Note: the PDK is modified. The flow below ran on ASAP7 with modified .lib files, in which the cells' delays, pin capacitances and power were randomly rescaled. The results are therefore not those of the original ASAP7. The other PDK files (.lef, .gds, wire RC) are unchanged.

File: config.mk
export PLATFORM = asap7
export DESIGN_NAME = mult4_datapath
export DESIGN_NICKNAME = d
export VERILOG_FILES = /design/src/rtl/mult4_datapath.sv
export SDC_FILE = /design/constraint.sdc
export NUM_CORES = 1
export LEC_CHECK = 0
export ABC_AREA = 1
export ABC_CLOCK_PERIOD_IN_PS = 240
export BC_NLDM_LIB_FILES = /design/modified/asap7sc7p5t_AO_RVT_FF_nldm_211120.lib /design/modified/asap7sc7p5t_INVBUF_RVT_FF_nldm_220122.lib /design/modified/asap7sc7p5t_OA_RVT_FF_nldm_211120.lib /design/modified/asap7sc7p5t_SIMPLE_RVT_FF_nldm_211120.lib /design/modified/asap7sc7p5t_SEQ_RVT_FF_nldm_220123.lib
export BUFFER_PORTS_ARGS = -buffer_cell BUFx2_ASAP7_75t_R
export CORE_ASPECT_RATIO = 0.8
export CORE_MARGIN = 1
export CORE_UTILIZATION = 55
export CORNER = BC
export DETAILED_ROUTE_END_ITERATION = 8
export PLACE_DENSITY = 0.83
export SYNTH_ARGS = -nofsm -noshare
export SYNTH_HDL_FRONTEND = slang
export SYNTH_SLANG_ARGS = --single-unit
File: constraint.sdc
# times in ps, capacitances in fF
create_clock -name i_clk -period 240 [get_ports i_clk]
set_input_delay 24 -clock i_clk [delete_from_list [all_inputs] [get_ports i_clk]]
set_output_delay 24 -clock i_clk [all_outputs]
set_load 2 [all_outputs]
File: src/rtl/mult4_datapath.sv
// Purpose : shift-add datapath for a 4x4 unsigned multiplier, steered by a 3-bit sequencer code.
// Latency : product/done update 5 edges after the load edge (one step per edge for four edges, then done).
// Backpressure: none; the upstream sequencer owns pacing and every code is acted on at each edge.
//
// Ports:
//   i_clk      system clock, rising edge
//   i_clr      synchronous active-high clear, overrides every other action
//   i_v        sequencer state code (000 idle, 001 load, 010..101 step, 110 done, 111 illegal)
//   i_a_in     multiplicand, captured only while i_v == 001
//   i_b_in     multiplier, captured only while i_v == 001
//   o_product  registered 2*WIDTH-bit result, held until the next done
//   o_done     registered pulse, high for each edge that saw i_v == 110
//   o_busy     registered, high while a multiplication is in flight
//   o_err      registered sticky flag for illegal codes or out-of-order transitions
module mult4_datapath #(
    parameter int WIDTH = 4
) (
    input  logic               i_clk,
    input  logic               i_clr,
    input  logic [2:0]         i_v,
    input  logic [WIDTH-1:0]   i_a_in,
    input  logic [WIDTH-1:0]   i_b_in,
    output logic [2*WIDTH-1:0] o_product,
    output logic               o_done,
    output logic               o_busy,
    output logic               o_err
);

    // The sequencer provides exactly four step codes, so only a 4-bit
    // operand width produces a complete product.
    if (WIDTH != 4) begin : g_width_chk
        $error("mult4_datapath: WIDTH must be 4");
    end

    localparam logic [2:0] V_IDLE  = 3'b000;
    localparam logic [2:0] V_LOAD  = 3'b001;
    localparam logic [2:0] V_STEP0 = 3'b010;
    localparam logic [2:0] V_STEP1 = 3'b011;
    localparam logic [2:0] V_STEP2 = 3'b100;
    localparam logic [2:0] V_STEP3 = 3'b101;
    localparam logic [2:0] V_DONE  = 3'b110;
    localparam logic [2:0] V_ILL   = 3'b111;

    logic [WIDTH-1:0]   r_a;
    logic [WIDTH-1:0]   r_p;
    logic [WIDTH-1:0]   r_q;
    logic [2:0]         r_prev;
    logic [2*WIDTH-1:0] r_product;
    logic               r_done;
    logic               r_busy;
    logic               r_err;

    logic [WIDTH:0]     w_addend;
    logic [WIDTH:0]     w_sum;
    logic               w_legal;

    // Partial product: add the multiplicand when the current multiplier LSB
    // is set. The carry lands in w_sum[WIDTH] and shifts into P's MSB.
    assign w_addend = r_q[0] ? {1'b0, r_a} : '0;
    assign w_sum    = {1'b0, r_p} + w_addend;

    // Only the forward walk of the sequencer, plus idle dwell, is legal.
    always_comb begin
        w_legal = 1'b0;
        case (r_prev)
            V_IDLE:  w_legal = (i_v == V_IDLE) || (i_v == V_LOAD);
            V_LOAD:  w_legal = (i_v == V_STEP0);
            V_STEP0: w_legal = (i_v == V_STEP1);
            V_STEP1: w_legal = (i_v == V_STEP2);
            V_STEP2: w_legal = (i_v == V_STEP3);
            V_STEP3: w_legal = (i_v == V_DONE);
            V_DONE:  w_legal = (i_v == V_IDLE);
            default: w_legal = 1'b0;
        endcase
    end

    always_ff @(posedge i_clk) begin
        if (i_clr) begin
            r_a       <= '0;
            r_p       <= '0;
            r_q       <= '0;
            r_prev    <= V_IDLE;
            r_product <= '0;
            r_done    <= 1'b0;
            r_busy    <= 1'b0;
            r_err     <= 1'b0;
        end else begin
            r_prev <= i_v;
            r_done <= 1'b0;

            // Sticky: any out-of-order pair or the 111 code latches the
            // flag, while the action for the current code still happens.
            if (!w_legal || (i_v == V_ILL)) begin
                r_err <= 1'b1;
            end

            case (i_v)
                V_IDLE: begin
                    r_busy <= 1'b0;
                end
                V_LOAD: begin
                    r_a    <= i_a_in;
                    r_q    <= i_b_in;
                    r_p    <= '0;
                    r_busy <= 1'b1;
                end
                V_STEP0, V_STEP1, V_STEP2, V_STEP3: begin
                    r_p    <= w_sum[WIDTH:1];
                    r_q    <= {w_sum[0], r_q[WIDTH-1:1]};
                    r_busy <= 1'b1;
                end
                V_DONE: begin
                    r_product <= {r_p, r_q};
                    r_done    <= 1'b1;
                    r_busy    <= 1'b0;
                end
                default: begin
                    // 111: hold operands and product, drop busy.
                    r_busy <= 1'b0;
                end
            endcase
        end
    end

    assign o_product = r_product;
    assign o_done    = r_done;
    assign o_busy    = r_busy;
    assign o_err     = r_err;

endmodule
File: asap7_excerpts/config.mk
# From asap7/config.mk (excerpt)
# A value set with ?= is a default, which the design's own settings replace.
export DONT_USE_CELLS          = *x1p*_ASAP7* *xp*_ASAP7*
export DONT_USE_CELLS          += SDF* ICG*
export MIN_ROUTING_LAYER       ?= M2
export MIN_CLK_ROUTING_LAYER   ?= M4
export MAX_ROUTING_LAYER       ?= M7
File: asap7_excerpts/tech.lef
# From asap7/lef/asap7_tech_1x_201209.lef (excerpt)
LAYER M2
  TYPE ROUTING ;
  DIRECTION HORIZONTAL ;
  WIDTH 0.018 ;
  PITCH 0.045 0.036 ;
END M2
LAYER M3
  TYPE ROUTING ;
  DIRECTION VERTICAL ;
  PITCH 0.036 ;
  WIDTH 0.018 ;
END M3
LAYER M4
  TYPE ROUTING ;
  DIRECTION HORIZONTAL ;
  PITCH 0.048 ;
  WIDTH 0.024 ;
END M4
LAYER M5
  TYPE ROUTING ;
  DIRECTION VERTICAL ;
  PITCH 0.048 ;
  WIDTH 0.024 ;
END M5
LAYER M6
  TYPE ROUTING ;
  DIRECTION HORIZONTAL ;
  PITCH 0.064 ;
  WIDTH 0.032 ;
END M6
LAYER M7
  TYPE ROUTING ;
  DIRECTION VERTICAL ;
  PITCH 0.064 ;
  WIDTH 0.032 ;
  TYPE ROUTING ;
  DIRECTION VERTICAL ;
END M7
# From asap7/lef/asap7sc7p5t_28_R_1x_220121a.lef (excerpt)
SITE asap7sc7p5t
  CLASS CORE ;
  SIZE 0.054 BY 0.270 ;
END asap7sc7p5t
File: asap7_excerpts/setRC.tcl
# From asap7/setRC.tcl (excerpt)
# kohm/um and fF/um, for estimates until the routed wires are extracted.
set_layer_rc -layer M2 -resistance 4.62311E-02 -capacitance 1.84542E-01
set_layer_rc -layer M3 -resistance 3.63251E-02 -capacitance 1.53955E-01
set_layer_rc -layer M4 -resistance 2.03083E-02 -capacitance 1.89434E-01
set_layer_rc -layer M5 -resistance 1.93005E-02 -capacitance 1.71593E-01
set_layer_rc -layer M6 -resistance 1.18619E-02 -capacitance 1.76146E-01
set_layer_rc -layer M7 -resistance 1.25311E-02 -capacitance 1.47030E-01
set_wire_rc -signal -resistance 3.23151E-02 -capacitance 1.73323E-01
set_wire_rc -clock -resistance 5.13971E-02 -capacitance 1.44549E-01
File: asap7_excerpts/modified/cells.lib
/* modified .lib (not the original values) */
/* Excerpt of the modified library that the flow read. It holds, for a selection of cell families,
   the type with the most instances after synthesis of run 1. Some cells of the worst setup path
   after synthesis of run 1 are included. Delay tables are given for some arcs of that path, cut to
   the rows and columns near its slews and loads. Of an arc's conditions, only those that set its
   delay on the path are kept. The other tables are samples, cut to their first index points. All
   files have the units and conditions of the first. Everything else is left out. */
/* /design/modified/asap7sc7p5t_AO_RVT_FF_nldm_211120.lib (modified) */
library (asap7sc7p5t_AO_RVT_FF_nldm_211120) {
  delay_model : table_lookup;
  capacitive_load_unit (1,ff);
  leakage_power_unit : "1pW";
  time_unit : "1ps";
  voltage_unit : "1V";
  nom_voltage : 0.77;
  lu_table_template (delay_template_7x7_x1) {
    variable_1 : input_net_transition;
    variable_2 : total_output_net_capacitance;
  }
  cell (AO21x1_ASAP7_75t_R) {
    area : 0.08748;
    leakage_power () {
      value : 126.303;
    }
    pin (Y) {
      direction : output;
      function : "(A1 * A2) + (B)";
    }
    pin (A1) {
      direction : input;
      capacitance : 0.613808;
    }
    pin (A2) {
      direction : input;
      capacitance : 0.627831;
    }
    pin (B) {
      direction : input;
      capacitance : 0.628118;
    }
  }
  cell (AO22x1_ASAP7_75t_R) {
    area : 0.13122;
    pin (Y) {
      direction : output;
      function : "(A1 * A2) + (B1 * B2)";
      timing () {
        related_pin : "A1";
        timing_sense : positive_unate;
        timing_type : combinational;
        when : "(A2 * !B1 * !B2)";
        cell_rise (delay_template_7x7_x1) {
          index_1 ("20, 40");
          index_2 ("0.72, 1.44");
          values ( \
            "20.1484, 22.767", \
            "23.2421, 25.8875" \
          );
        }
      }
    }
    pin (A1) {
      direction : input;
      capacitance : 0.41097;
    }
    pin (A2) {
      direction : input;
      capacitance : 0.446582;
    }
    pin (B1) {
      direction : input;
      capacitance : 0.435091;
    }
    pin (B2) {
      direction : input;
      capacitance : 0.461468;
    }
  }
}
/* /design/modified/asap7sc7p5t_INVBUF_RVT_FF_nldm_220122.lib (modified) */
library (asap7sc7p5t_INVBUF_RVT_FF_nldm_211120) {
  lu_table_template (delay_template_7x7_x1) {
    variable_1 : input_net_transition;
    variable_2 : total_output_net_capacitance;
  }
  power_lut_template (power_template_7x7_x1) {
    variable_1 : input_transition_time;
    variable_2 : total_output_net_capacitance;
  }
  cell (BUFx2_ASAP7_75t_R) {
    area : 0.0729;
    leakage_power () {
      value : 161.78;
    }
    pin (Y) {
      direction : output;
      function : "A";
      timing () {
        related_pin : "A";
        timing_sense : positive_unate;
        timing_type : combinational;
        cell_rise (delay_template_7x7_x1) {
          index_1 ("10, 20, 40");
          index_2 ("2.88, 5.76");
          values ( \
            "13.6792, 17.0441", \
            "15.9082, 19.2646", \
            "19.0109, 22.3784" \
          );
        }
      }
    }
    pin (A) {
      direction : input;
      capacitance : 0.507797;
    }
  }
  cell (INVx1_ASAP7_75t_R) {
    area : 0.04374;
    leakage_power () {
      value : 67.1894;
    }
    pin (Y) {
      direction : output;
      function : "!A";
      timing () {
        related_pin : "A";
        timing_sense : negative_unate;
        timing_type : combinational;
        cell_rise (delay_template_7x7_x1) {
          index_1 ("5, 10");
          index_2 ("0.72, 1.44, 2.88");
          values ( \
            "5.50842, 7.60293, 11.7043", \
            "7.07598, 9.38648, 13.4694" \
          );
        }
      }
      internal_power () {
        related_pin : "A";
        rise_power (power_template_7x7_x1) {
          index_1 ("5, 10, 20");
          index_2 ("0.72, 1.44");
          values ( \
            "0.198265, 0.204194", \
            "0.190895, 0.194464", \
            "0.193469, 0.194864" \
          );
        }
      }
    }
    pin (A) {
      direction : input;
      capacitance : 0.690553;
    }
  }
}
/* /design/modified/asap7sc7p5t_OA_RVT_FF_nldm_211120.lib (modified) */
library (asap7sc7p5t_OA_RVT_FF_nldm_211120) {
  lu_table_template (delay_template_7x7_x1) {
    variable_1 : input_net_transition;
    variable_2 : total_output_net_capacitance;
  }
  cell (OA211x2_ASAP7_75t_R) {
    area : 0.11664;
    leakage_power () {
      value : 192.273;
    }
    pin (Y) {
      direction : output;
      function : "(A1 * B * C) + (A2 * B * C)";
      timing () {
        related_pin : "A1";
        timing_sense : positive_unate;
        timing_type : combinational;
        cell_rise (delay_template_7x7_x1) {
          index_1 ("5, 10, 20");
          index_2 ("1.44, 2.88, 5.76");
          values ( \
            "24.1988, 27.8044, 33.7595", \
            "25.9734, 29.4594, 35.4431", \
            "29.3901, 32.9608, 38.922" \
          );
        }
      }
    }
    pin (A1) {
      direction : input;
      capacitance : 0.400463;
    }
    pin (A2) {
      direction : input;
      capacitance : 0.42211;
    }
    pin (B) {
      direction : input;
      capacitance : 0.323393;
    }
    pin (C) {
      direction : input;
      capacitance : 0.330973;
    }
  }
}
/* /design/modified/asap7sc7p5t_SIMPLE_RVT_FF_nldm_211120.lib (modified) */
library (asap7sc7p5t_SIMPLE_RVT_FF_nldm_250407) {
  lu_table_template (delay_template_7x7) {
    variable_1 : input_net_transition;
    variable_2 : total_output_net_capacitance;
  }
  power_lut_template (power_template_7x7) {
    variable_1 : input_transition_time;
    variable_2 : total_output_net_capacitance;
  }
  cell (AND2x2_ASAP7_75t_R) {
    area : 0.08748;
    cell_leakage_power : 148.965;
    leakage_power () {
      value : 148.965;
    }
    pin (Y) {
      direction : output;
      function : "(A * B)";
      timing () {
        related_pin : "A";
        timing_sense : positive_unate;
        timing_type : combinational;
        cell_fall (delay_template_7x7) {
          index_1 ("20, 40");
          index_2 ("1.44, 2.88");
          values ( \
            "23.977, 26.7085", \
            "30.3487, 33.2007" \
          );
        }
      }
    }
    pin (A) {
      direction : input;
      capacitance : 0.480698;
    }
    pin (B) {
      direction : input;
      capacitance : 0.490459;
    }
  }
  cell (FAx1_ASAP7_75t_R) {
    area : 0.20412;
    cell_leakage_power : 251.594;
    leakage_power () {
      value : 251.594;
    }
    pin (CON) {
      direction : output;
      function : "(!A * !B) + (!A * !CI) + (!B * !CI)";
      timing () {
        related_pin : "B";
        timing_sense : negative_unate;
        timing_type : combinational;
        when : "(A * !CI)";
        cell_fall (delay_template_7x7) {
          index_1 ("5, 10, 20");
          index_2 ("1.44, 2.88, 5.76");
          values ( \
            "14.1428, 19.6127, 30.3771", \
            "15.4626, 20.9628, 31.7585", \
            "18.181, 23.7304, 34.5734" \
          );
        }
      }
    }
    pin (SN) {
      direction : output;
      function : "(A * B * !CI) + (A * !B * CI) + (!A * B * CI) + (!A * !B * !CI)";
    }
    pin (A) {
      direction : input;
      capacitance : 1.38943;
    }
    pin (B) {
      direction : input;
      capacitance : 1.52455;
    }
    pin (CI) {
      direction : input;
      capacitance : 1.12288;
    }
  }
  cell (NAND2x1_ASAP7_75t_R) {
    area : 0.08748;
    cell_leakage_power : 96.3901;
    leakage_power () {
      value : 96.3901;
    }
    pin (Y) {
      direction : output;
      function : "(!A) + (!B)";
      timing () {
        related_pin : "A";
        timing_sense : negative_unate;
        timing_type : combinational;
        cell_rise (delay_template_7x7) {
          index_1 ("5, 10");
          index_2 ("0.72, 1.44, 2.88");
          values ( \
            "6.9019, 8.68391, 12.1479", \
            "8.36064, 10.1533, 13.6409" \
          );
        }
      }
      internal_power () {
        related_pin : "B";
        rise_power (power_template_7x7) {
          index_1 ("5, 10, 20");
          index_2 ("0.72, 1.44");
          values ( \
            "0.3082, 0.336963", \
            "0.281097, 0.306051", \
            "0.271515, 0.286444" \
          );
        }
      }
    }
    pin (A) {
      direction : input;
      capacitance : 0.809235;
    }
    pin (B) {
      direction : input;
      capacitance : 0.810412;
    }
  }
  cell (NOR2x1_ASAP7_75t_R) {
    area : 0.08748;
    cell_leakage_power : 77.5252;
    leakage_power () {
      value : 77.5252;
    }
    pin (Y) {
      direction : output;
      function : "(!A * !B)";
      timing () {
        related_pin : "A";
        timing_sense : negative_unate;
        timing_type : combinational;
        cell_fall (delay_template_7x7) {
          index_1 ("5, 10, 20");
          index_2 ("1.44, 2.88, 5.76");
          values ( \
            "10.6761, 14.8772, 23.1166", \
            "12.5375, 16.7635, 25.0376", \
            "15.9244, 20.5984, 28.9231" \
          );
        }
      }
    }
    pin (A) {
      direction : input;
      capacitance : 1.01318;
    }
    pin (B) {
      direction : input;
      capacitance : 1.0269;
    }
  }
  cell (OR4x2_ASAP7_75t_R) {
    area : 0.11664;
    cell_leakage_power : 280.307;
    leakage_power () {
      value : 280.307;
    }
    pin (Y) {
      direction : output;
      function : "(A) + (B) + (C) + (D)";
      timing () {
        related_pin : "A";
        timing_sense : positive_unate;
        timing_type : combinational;
        cell_rise (delay_template_7x7) {
          index_1 ("5, 10, 20");
          index_2 ("1.44, 2.88");
          values ( \
            "9.42362, 11.2318", \
            "10.6879, 12.4955", \
            "12.7189, 14.5499" \
          );
        }
      }
    }
    pin (A) {
      direction : input;
      capacitance : 0.637244;
    }
    pin (B) {
      direction : input;
      capacitance : 0.595551;
    }
    pin (C) {
      direction : input;
      capacitance : 0.593333;
    }
    pin (D) {
      direction : input;
      capacitance : 0.610824;
    }
  }
  cell (XNOR2x1_ASAP7_75t_R) {
    area : 0.17496;
    cell_leakage_power : 241.844;
    leakage_power () {
      value : 241.844;
    }
    pin (Y) {
      direction : output;
      function : "(A * B) + (!A * !B)";
      timing () {
        related_pin : "A";
        timing_sense : non_unate;
        timing_type : combinational;
        cell_rise (delay_template_7x7) {
          index_1 ("5, 10, 20");
          index_2 ("0.72, 1.44, 2.88");
          values ( \
            "7.48753, 9.48822, 13.3328", \
            "9.07137, 11.0344, 14.8758", \
            "11.5722, 14.0057, 18.1104" \
          );
        }
      }
    }
    pin (A) {
      direction : input;
      capacitance : 1.27773;
    }
    pin (B) {
      direction : input;
      capacitance : 1.29142;
    }
  }
}
/* /design/modified/asap7sc7p5t_SEQ_RVT_FF_nldm_220123.lib (modified) */
library (asap7sc7p5t_SEQ_RVT_FF_nldm_220123) {
  lu_table_template (delay_template_7x7) {
    variable_1 : input_net_transition;
    variable_2 : total_output_net_capacitance;
  }
  power_lut_template (passive_power_template_7x1) {
    variable_1 : input_transition_time;
  }
  cell (DFFHQNx1_ASAP7_75t_R) {
    area : 0.2916;
    leakage_power () {
      value : 304.41;
    }
    pin (QN) {
      direction : output;
      function : "IQN";
      timing () {
        related_pin : "CLK";
        timing_sense : non_unate;
        timing_type : rising_edge;
        cell_rise (delay_template_7x7) {
          index_1 ("5, 10");
          index_2 ("0.72, 1.44");
          values ( \
            "35.4426, 38.9405", \
            "37.0942, 40.5503" \
          );
        }
      }
    }
    pin (CLK) {
      direction : input;
      capacitance : 0.433268;
      internal_power () {
        when : "(!D * !QN)";
        fall_power (passive_power_template_7x1) {
          index_1 ("5, 10");
          values ( \
            "1.04381, 1.03539" \
          );
        }
      }
    }
    pin (D) {
      direction : input;
      capacitance : 0.51572;
    }
    ff (IQN,IQNN) {
      clocked_on : "CLK";
      next_state : "!D";
    }
  }
}
# results with the modified .lib
Use of the excerpt's cells after synthesis of run 1
Instances and area: INVx1 (count 35, area of all instances 1.531 sq um); NAND2x1 (count 33, area of all instances 2.887 sq um); DFFHQNx1 (count 26, area of all instances 7.582 sq um); BUFx2 (count 15, area of all instances 1.094 sq um); OA211x2 (count 11, area of all instances 1.283 sq um); AO21x1 (count 9, area of all instances 0.787 sq um); NOR2x1 (count 7, area of all instances 0.612 sq um); AO22x1 (count 2, area of all instances 0.262 sq um); OR4x2 (count 2, area of all instances 0.233 sq um); AND2x2 (count 2, area of all instances 0.175 sq um); FAx1 (count 1, area of all instances 0.204 sq um); XNOR2x1 (count 1, area of all instances 0.175 sq um); other types (14) (count 39, area of all instances 4.738 sq um); total (count 183, area of all instances 21.564 sq um).

Cell delays on the worst setup path before layout of run 1
Ideal clock, no wire load.

Path kind: register to register. Launch clock arrival: 0.0 ps.

Arc by arc: DFFHQNx1 (timing arc CLK -> QN, transitions rise -> rise, input slew 0.0 ps, fanout 1, load 0.51 fF, arc delay 32.7 ps, output arrival 32.7 ps); BUFx2 (timing arc A -> Y, transitions rise -> rise, input slew 11.8 ps, fanout 7, load 5.32 fF, arc delay 16.9 ps, output arrival 49.7 ps); NOR2x1 (timing arc A -> Y, transitions rise -> fall, input slew 15.4 ps, fanout 3, load 2.46 fF, arc delay 17.5 ps, output arrival 67.2 ps); AND2x2 (timing arc A -> Y, transitions fall -> fall, input slew 21.8 ps, fanout 2, load 1.33 fF, arc delay 24.3 ps, output arrival 91.5 ps); INVx1 (timing arc A -> Y, transitions fall -> rise, input slew 8.8 ps, fanout 1, load 1.52 fF, arc delay 9.2 ps, output arrival 100.7 ps); FAx1 (timing arc B -> CON, transitions rise -> fall, input slew 12.3 ps, fanout 2, load 1.63 fF, arc delay 16.8 ps, output arrival 117.5 ps); FAx1 (timing arc CON -> SN, transitions fall -> rise, input slew 25.9 ps, fanout 1, load 0.41 fF, arc delay 11.5 ps, output arrival 129.1 ps); AO22x1 (timing arc A1 -> Y, transitions rise -> rise, input slew 21.6 ps, fanout 1, load 0.48 fF, arc delay 19.5 ps, output arrival 148.6 ps); AND2x2 (timing arc A -> Y, transitions rise -> rise, input slew 8.7 ps, fanout 1, load 0.52 fF, arc delay 16.7 ps, output arrival 165.2 ps).

Data arrival time: 165.2 ps. Data required time: 224.1 ps. Slack: 58.9 ps.

# results with the modified .lib
==> summary.txt, run 1 <==
Syn Area/Cell: 0.118 um2
Cell area after synthesis: 21.6 um2
Fmax: 5570 MHz
Maximum number of pins on one net before global-route repair: 17
H-tree lvl count: 1
Gr usage total: 6.65%
Top-count cell post-synth: INVx1
Synth area leader: DFFHQNx1
Tmin final: 179 ps
Comb pwr share: 15.8%
First DRT Iteration DRCs: 19
CP Capture Type: flop
Main combinational cell family by area after synthesis: simple AND/OR/NAND/NOR gates
Switch share: 20.5%
Final instance area: 23.3 um2
Die width: 9 um
CP max stage delay: 47 ps
GP Congestion: 0.464
Period utilization: 74.8%
Cell count after synthesis: 183
Skew-Pair Late Insertion Delay: 29 ps
Reg2Reg Setup Slack: 61 ps
Top Ports: 24
Ys flop type: DFFHQNx1
Complex-gate fraction of the synthesized area: 18.3%
# Max-Cap Violations: 0
First-pass DRT Iterations: 2
Drt total wl: 342 um
Worst path required time: 262 ps
Fin cells: 232
WP data arrival: 201 ps
Crit Path Class: reg2reg
Place WS: 60.1 ps
Critical path buffers and inverters: 1
FFs w/ async S/R, synth: 0%
Psw: 0.0816 mW
Total die area: 68.4 um2
Worst min-delay path endpoint: r_p[1]$_SDFFE_PP0P_
Syn-to-layout area delta: 8.18%
Initial Utilization: 57.3%
Synthesized-area fraction occupied by adder cells: 0.947%
RSZ-0062 raised after global routing: no
First-pass GRT wire length: 595 um
Power per cell area: 17000 nW/um2
Hold_ws: 12.1 ps
Share of cells above drive strength 1: 28.1%
GRT overflow: 0
DP HPWL: 266 um
Beginning of the worst hold path: i_clr
Std-Cell Rows: 20
RR Startpoint: r_a[0]$_SDFFE_PP0P_
Share of the synthesized area in the top cell type: 35.2%
Core Util, Final: 62.0%
Post-synthesis xor/xnor area fraction: 1.56%
Worst reg2reg path depth: 6
Worst setup margin: 60.5 ps
Number of inserted diodes: 0
Max Buffers Root-to-Sink: 2
Part of the power in the clock network: 20.8%
CP max stage cell: DFFHQNx1
Layout Nets: 207
Post-Route Skew: 1.88 ps
Max_slew headroom: 78.5%
Class of the worst hold path: in2reg
Cts-stage hold buffer count: 0
# port buffers: 23
Largest delay contributor family on the critical path: simple AND/OR/NAND/NOR gates
Filler cells: 187
CTS tree: done
Post-Syn Nets: 197
Clock transition at path regs: 23 ps
Hold-critical path depth: 2
Worst Tran Pin Value: 68.9 ps
Slew Limit Fails: 0
Seq/Total Area, Yosys: 35.2%
Worst path most repeated cell: AND2x2
Via density: 5.97
Lkg Pwr: 24.3 nW
Final ANT Viol Nets: 0
Via Count: 1385
Number of distinct library cells after synthesis: 26
Worst-path cell chain: NOR2x1 -> AND2x2 -> INVx1 -> FAx1 -> AO22x1 -> AND2x2
DRC: 0
Routed len/inst: 1.47 um
Setup TNS: 0 ps
Final setup viols: 0
Placed cell count: 228
Sequential power share: 63.4%
Int Pwr: 0.316 mW
Postcts setup bufs: 0
Synthesized flop and latch total: 26
Startpoint Class: flop
# resized after CTS: 0
Area of the core: 37.6 um2
Simple-gate share of the synthesized area: 28.3%
Endpoints failing hold: 0
Root buf cell: BUFx2
Die H: 7.60 um
Status: completed
Most instantiated cells after synthesis: INVx1 (35), NAND2x1 (33), DFFHQNx1 (26)
Main area contributors after synthesis: DFFHQNx1 (35%), NAND2x1 (13%), INVx1 (7.1%)
CTS sink cnt: 26
FF-to-FF End: r_p[0]$_SDFFE_PP0P_
Synth warn: 1
CP Max Fanout: 3
Total power: 0.397 mW
Placement Cell Area: 22.9 um2
Total CTS buffers: 3
Vias in the first global route: 1412
Worst vdd ir: 4040 uV
[kinds of logic (layout without fill, tap and decap cells)]
group,count (synthesis),in the layout
DFF,26,26
buffers and inverters,59,68
xor gates and xnor gates,2,2
adders and majority gates,1,1
and+or+nand+nor,60,60
AOI/OAI and AO/OA,35,35
[sequential cells by signal, summed over array words and instances (netlist names)]
register / count
o_busy: 1
o_done: 1
o_err: 1
o_product: 8
r_a: 4
r_p: 4
r_prev: 3
r_q: 4
[placed cells by master, fill, tap and decap left out, drive strengths merged]
cell type | netlist | routed
BUF | 19 | 28
FA | 1 | 1
OR4 | 4 | 4
AND2 | 2 | 2
NAND2 | 35 | 35
AO21 | 9 | 9
NAND3 | 8 | 8
OAI21 | 7 | 7
DFFHQN | 26 | 26
XOR2 | 1 | 1
XNOR2 | 1 | 1
OR2 | 2 | 2
AOI21 | 5 | 5
AOI221 | 1 | 1
NOR2 | 8 | 8
INV | 40 | 40
OA211 | 11 | 11
OR3 | 1 | 1
AO22 | 2 | 2
[worst register-to-register path, stage by stage (launching register included)]
cell      delay [ps]
DFFHQNx1          47
NOR2x1            21
AND2x2            27
INVx1             11
FAx1              31
AO22x1            20
AND2x2            17
[power groups by stage]
stage	Combinational, mW	Sequential [mW]	Clock (mW)
after floorplan	0.0561	0.260	0
after global placement	0.0615	0.261	0
after detailed placement	0.0625	0.261	0
after CTS	0.0629	0.252	0.0837
after global routing	0.0659	0.253	0.0871
final	0.0628	0.252	0.0827
[routing by layer]
layer	up-vias	global-route usage (%)	wire [um]
M1	570	-	-
M2	724	13.4	130
M3	72	14.3	175
M4	19	2.53	22
M5	0	2.03	13
M6	0	0	0
M7	-	0	0
[layout make-up]
class | count | area, um2 | area share, %
inverters | 40 | 1.85 | 7.94
flip-flops and latches | 26 | 7.58 | 32.5
multi-input cells | 98 | 10.6 | 45.3
repair buffers | 24 | 1.76 | 7.56
well taps | 40 | 1.17 | 5.00
clock buffers | 4 | 0.394 | 1.69
[worst max path at each step]
stage,startpoint,to,cells after the start
5_1_grt,r_a[0]$_SDFFE_PP0P_,r_p[0]$_SDFFE_PP0P_,6
6_report,r_a[0]$_SDFFE_PP0P_,r_p[0]$_SDFFE_PP0P_,6
3_5_place_dp,r_a[0]$_SDFFE_PP0P_,r_p[0]$_SDFFE_PP0P_,6
2_1_floorplan,r_q[0]$_SDFFE_PP0P_,r_p[0]$_SDFFE_PP0P_,7
4_1_cts,r_a[0]$_SDFFE_PP0P_,r_p[0]$_SDFFE_PP0P_,6
3_3_place_gp,r_a[0]$_SDFFE_PP0P_,r_p[0]$_SDFFE_PP0P_,6
(Power assumes the default switching activity.)
==> run 2, diff against run 1 <==
Settings changed: ABC_CLOCK_PERIOD_IN_PS 240 to 170.
Clock period 240 ps to 170 ps, I/O delays scaled along.
# results with the modified .lib
==> run 2 against run 1 <==
  * First-iteration DRC count is 47% lower
  * Critical path type unchanged
  * Total power up 35%
  * Sequential power increased by 41%
  * Cell area up 2.3%
  * Sequential share of layout area down 0.73 points
  * Worst setup slack worse by 55 ps
  * Via count hardly changed
  * Count of clock-buffer cells in the layout is 1 lower
==> summary.txt, run 2 (synthesis gave the netlist of run 1 again) <==
Status: completed (unchanged)
Clock transition at path regs: 23 ps (about the same)
CTS sink cnt: 26 (unchanged)
M3 WL: 171 um (was 175 um)
Vias in the first global route: 1420 (was 1412)
Endpoints failing hold: 0 (unchanged)
Routed length on M2: 130 um (unchanged)
GRT overflow: 0 (unchanged)
Setup TNS: 0 ps (unchanged)
Place WS: 1.54 ps (was 60.1 ps)
CTS tree: done (unchanged)
Std-Cell Rows: 20 (unchanged)
# port buffers: 23 (unchanged)
M4 wire length: 25 um (was 22 um)
Worst reg2reg path depth: 6 (unchanged)
Worst path required time: 192 ps (was 262 ps)
Class of the worst hold path: in2reg (unchanged)
Startpoint Class: flop (unchanged)
Area of the core: 37.6 um2 (unchanged)
Hold-critical path depth: 3 (was 2)
Routed len/inst: 1.44 um (was 1.47 um)
Lkg Pwr: 25.4 nW (was 24.3 nW)
Gr usage total: 6.74% (was 6.65%)
Commonest non-fill, non-tap cell in the layout: INVx1 (unchanged)
GP Congestion: 0.526 (was 0.464)
Final ANT Viol Nets: 0 (unchanged)
Max_slew headroom: 83.4% (was 78.5%)
Slew Limit Fails: 0 (unchanged)
Top Ports: 24 (unchanged)
Syn-to-layout area delta: 10.7% (was 8.18%)
DRC: 0 (unchanged)
Maximum number of pins on one net before global-route repair: 17 (unchanged)
Number of inserted diodes: 0 (unchanged)
Final instance area: 23.9 um2 (was 23.3 um2)
Root buf cell: BUFx2 (unchanged)
Hold_ws: 5.25 ps (was 12.1 ps)
Worst setup margin: 5.23 ps (was 60.5 ps)
# resized after CTS: 0 (unchanged)
Total die area: 68.4 um2 (unchanged)
Die width: 9 um (unchanged)
Skew-Pair Late Insertion Delay: 29 ps (about the same)
# Max-Cap Violations: 0 (unchanged)
Drt total wl: 343 um (was 342 um)
Share of cells above drive strength 1: 30.8% (was 28.1%)
Via Count: 1384 (was 1385)
Max Used Layer: M5 (unchanged)
First-pass DRT Iterations: 2 (unchanged)
WP data arrival: 187 ps (was 201 ps)
First DRT Iteration DRCs: 10 (was 19)
Max Buffers Root-to-Sink: 2 (unchanged)
Worst vdd ir: 4730 uV (was 4040 uV)
Total CTS buffers: 3 (unchanged)
CP Max Fanout: 2 (was 3)
Final setup viols: 0 (unchanged)
Largest register FFs: 8 (unchanged)
Period utilization: 96.9% (was 74.8%)
RSZ-0062 raised after global routing: no (unchanged)
Die H: 7.60 um (unchanged)
Most frequent cells in the layout: INVx1 (35), NAND2x1 (33), BUFx2 (27), DFFHQNx1 (26), OA211x2 (11) (was INVx1 (35), NAND2x1 (33), BUFx2 (26), DFFHQNx1 (26), OA211x2 (11))
Post-Route Skew: 2.30 ps (was 1.88 ps)
Power per cell area: 22400 nW/um2 (was 17000 nW/um2)
Worst Tran Pin Value: 53.1 ps (was 68.9 ps)
Layout Nets: 214 (was 207)
CP Capture Type: flop (unchanged)
Crit Path Class: reg2reg (unchanged)
Placement Cell Area: 23.5 um2 (was 22.9 um2)
Tmin final: 165 ps (was 179 ps)
Initial Utilization: 57.3% (unchanged)
Fmax: 6070 MHz (was 5570 MHz)
Via density: 5.82 (was 5.97)
DP HPWL: 275 um (was 266 um)
First-pass GRT wire length: 588 um (was 595 um)
H-tree lvl count: 1 (unchanged)
## run 2: path summary, 6_finish.rpt
path                               end  slack [ps]           startpoint
setup / recovery   r_p[0]$_SDFFE_PP0P_           5  r_q[0]$_SDFFE_PP0P_
hold / removal    r_prev[2]$_SDFF_PP0_           5               i_v[2]
hold reg to reg     o_err$_SDFFE_PP0P_          39   o_err$_SDFFE_PP0P_
setup reg to reg   r_p[0]$_SDFFE_PP0P_           5  r_q[0]$_SDFFE_PP0P_
## run 2: per-stage QoR
step / utilization [%] / std cells / total power, mW
after global routing: 63.4 / 238 / 0.548
final: 63.4 / 238 / 0.535
after global placement: 62.4 / 233 / 0.459
after detailed placement: 62.4 / 233 / 0.461
after floorplan: - / 183 / 0.448
after CTS: 63.2 / 237 / 0.536
## run 2: metal layers
layer	track usage, %	vias to the layer above
M7	0	-
M6	0	0
M5	2.09	0
M4	2.66	19
M3	14.3	62
M2	13.8	720
M1	-	583
## run 2: repair_timing
action                     in CTS  in global routing
hold endpoints to repair        2                  0
hold buffers                    1                  0
setup buffers                   0                  1
setup endpoints to repair       0                  1
## run 2: report_power, final
part           switching, mW  internal (mW)
Clock                 0.0594         0.0266
Sequential           0.00842          0.348
Combinational         0.0461         0.0464
Total                  0.114          0.421
## run 2: critical path, cell delays in order (launching register included)
cell and delay (ps):
DFFHQNx1 49, NOR2x2 15, AND2x4 20, INVx1 8
FAx1 29, AO22x1 20, AND2x2 17
## run 2: final cells by class
cell class	count	area, um2
fill	212	13.7
sequential	26	7.58
timing repair buffer	31	2.36
clock buffer	3	0.219
multi-input combinational	98	10.7
tap	40	1.17
inverter	40	1.85
==> run 3, diff against run 2 <==
Settings changed: CORE_UTILIZATION 55 to 50, PLACE_DENSITY 0.83 to 0.78, SETUP_SLACK_MARGIN set to 2.0.
# results with the modified .lib
==> run 3 against run 2 <==
  * Non-clock buffer count is 1 lower
  * Flip-flop and latch count stayed put
  * Register-to-register slack hardly changed
  * Utilization is 5.6 points lower
  * Combinational power is 0.8% lower
  * Largest power group unchanged
  * Die area is 7.5% higher
  * Critical path type unchanged
  * Sequential power hardly changed
  * Clock skew is 0.18 ps lower
  * First-iteration DRC count is 90% higher
==> summary.txt, run 3 (synthesis gave the netlist of run 1 again) <==
Status: completed (unchanged)
WP data arrival: 187 ps (about the same)
Vias in the first global route: 1380 (was 1420)
Setup TNS: 0 ps (unchanged)
First DRT Iteration DRCs: 19 (was 10)
Drt total wl: 342 um (was 343 um)
Maximum number of pins on one net before global-route repair: 17 (unchanged)
Slew Limit Fails: 0 (unchanged)
Initial Utilization: 52.2% (was 57.3%)
Worst-path cell chain: NOR2x2 -> AND2x4 -> INVx1 -> FAx1 -> AO22x1 -> AND2x2 (unchanged)
Largest register FFs: 8 (unchanged)
Reg2Reg Setup Slack: 6 ps (was 5 ps)
First-pass DRT Iterations: 3 (was 2)
Psw: 0.121 mW (was 0.114 mW)
Routed len/inst: 1.43 um (was 1.44 um)
Syn-to-layout area delta: 10.9% (was 10.7%)
Clock transition at path regs: 24 ps (was 23 ps)
Sequential Area: 7.58 um2 (unchanged)
CP Capture Type: flop (unchanged)
Fmax: 6090 MHz (was 6070 MHz)
Share of cells above drive strength 1: 30.8% (unchanged)
Skew-Pair Late Insertion Delay: 29 ps (about the same)
Class of the worst hold path: in2reg (unchanged)
Commonest non-fill, non-tap cell in the layout: INVx1 (unchanged)
RR Startpoint: r_a[0]$_SDFFE_PP0P_ (was r_q[0]$_SDFFE_PP0P_)
Top Ports: 24 (unchanged)
Period utilization: 96.5% (was 96.9%)
Layout Nets: 213 (was 214)
Die width: 9.34 um (was 9 um)
Power per cell area: 22800 nW/um2 (was 22400 nW/um2)
Critical path buffers and inverters: 1 (unchanged)
Crit Path Class: reg2reg (unchanged)
CTS sink cnt: 26 (unchanged)
First-pass GRT wire length: 571 um (was 588 um)
Tmin final: 164 ps (was 165 ps)
FF-to-FF End: r_p[0]$_SDFFE_PP0P_ (unchanged)
Via density: 5.77 (was 5.82)
Sequential power share: 65.3% (was 66.6%)
Startpoint Class: flop (unchanged)
Final ANT Viol Nets: 0 (unchanged)
Crit path from: r_a[0]$_SDFFE_PP0P_ (was r_q[0]$_SDFFE_PP0P_)
Worst reg2reg path depth: 6 (unchanged)
Hold-critical path depth: 3 (unchanged)
Endpoints failing hold: 0 (unchanged)
Placement Cell Area: 23.5 um2 (about the same)
Post-Route Skew: 2.12 ps (was 2.30 ps)
Critical path depth: 6 (unchanged)
Switch share: 22.2% (was 21.3%)
Worst path required time: 192 ps (about the same)
CP Max Fanout: 2 (unchanged)
# Max-Cap Violations: 0 (unchanged)
H-tree lvl count: 1 (unchanged)
Filler cells: 232 (was 212)
Total CTS buffers: 3 (unchanged)
DP HPWL: 276 um (was 275 um)
GRT overflow: 0 (unchanged)
Area of the core: 41.3 um2 (was 37.6 um2)
Via Count: 1385 (was 1384)
Largest delay contributor family on the critical path: flip-flops (was simple AND/OR/NAND/NOR gates)
Part of the power in the clock network: 17.8% (was 16.1%)
CP max stage cell: DFFHQNx1 (unchanged)
CTS tree: done (unchanged)
Comb pwr share: 16.8% (was 17.3%)
Worst Tran Pin Value: 50.8 ps (was 53.1 ps)
# port buffers: 23 (unchanged)
Die H: 7.87 um (was 7.60 um)
Total die area: 73.6 um2 (was 68.4 um2)
Lkg Pwr: 25.2 nW (was 25.4 nW)
Max_slew headroom: 84.1% (was 83.4%)
RSZ-0062 raised after global routing: no (unchanged)
Gr usage total: 6.03% (was 6.74%)
Max Buffers Root-to-Sink: 2 (unchanged)
Worst vdd ir: 5130 uV (was 4730 uV)
Int Pwr: 0.424 mW (was 0.421 mW)
CP max stage delay: 51 ps (was 49 ps)
Multi-input logic area: 10.7 um2 (unchanged)
Std-Cell Rows: 21 (was 20)
Most frequent cells in the layout: INVx1 (35), NAND2x1 (33), BUFx2 (27), DFFHQNx1 (26), OA211x2 (11) (unchanged)
Number of inserted diodes: 0 (unchanged)
Root buf cell: BUFx2 (unchanged)
Setup crit end: r_p[0]$_SDFFE_PP0P_ (unchanged)
Final instance area: 23.9 um2 (about the same)
DRC: 0 (unchanged)
GP Congestion: 0.506 (was 0.526)
Beginning of the worst hold path: i_v[2] (unchanged)
Final setup viols: 0 (unchanged)
[run 3: cell count changes in the layout (fill, tap and decap cells not counted)]
| cell | previous run | this run |
|---|---|---|
| BUFx3 | 7 | 6 |
| INVx3 | 0 | 1 |
[run 3: worst register-to-register path, stage by stage (launching register included)]
cell	delay, ps
DFFHQNx1	51
NOR2x2	13
AND2x4	20
INVx1	8
FAx1	29
AO22x1	20
AND2x2	17
[run 3: how the worst min path moves through the flow]
stage / endpoint / slack, ps
6_report: r_prev[2]$_SDFF_PP0_ / 4
3_5_place_dp: o_err$_SDFFE_PP0P_ / 33
4_1_cts: r_prev[2]$_SDFF_PP0_ / 5
5_1_grt: r_a[3]$_SDFFE_PP0P_ / 6
2_1_floorplan: r_prev[0]$_SDFF_PP0_ / 27
3_3_place_gp: o_err$_SDFFE_PP0P_ / 33
[run 3: repair_timing]
action / in CTS / in global routing
gates resized for setup: 0 / 0
hold endpoints to repair: 1 / 0
setup endpoints to repair: 0 / 0
hold buffers: 1 / 0
setup buffers: 0 / 0
[run 3: routing by layer]
layer / track usage [%] / vias to the layer above / routed length (um)
M1: - / 582 / -
M2: 12.1 / 719 / 128
M3: 12.9 / 66 / 171
M4: 2.62 / 18 / 26
M5: 1.71 / 0 / 16
M6: 0 / 0 / 0
M7: 0 / - / 0
[run 3: power groups by stage]
stage | clock [mW] | sequential [mW] | combinational [mW]
floorplan | 0 | 0.368 | 0.0801
detailed placement | 0 | 0.369 | 0.0915
global route | 0.101 | 0.357 | 0.0963
CTS | 0.0971 | 0.356 | 0.0923
finish | 0.0973 | 0.356 | 0.0919
global placement | 0 | 0.369 | 0.0901
[run 3: layout make-up]
type,count,share of cell area [%]
well taps,42,5.12
repair buffers,30,9.51
inverters,40,7.74
multi-input cells,98,44.7
clock buffers,3,0.915
flip-flops and latches,26,31.7
clock inverters,1,0.305
[run 3: metrics by stage]
step                      power [mW]  instances  hold slack [ps]  worst slack (ps)  utilization (%)
after global placement         0.459        235             32.7              6.56             57.0
after global routing           0.555        240             6.02              2.88             57.8
after CTS                      0.546        240             5.06              6.32             57.8
after detailed placement       0.461        235             33.2              3.23             57.0
final                          0.546        240             4.26              5.87             57.8
after floorplan                0.448        183             26.5              1.12                -
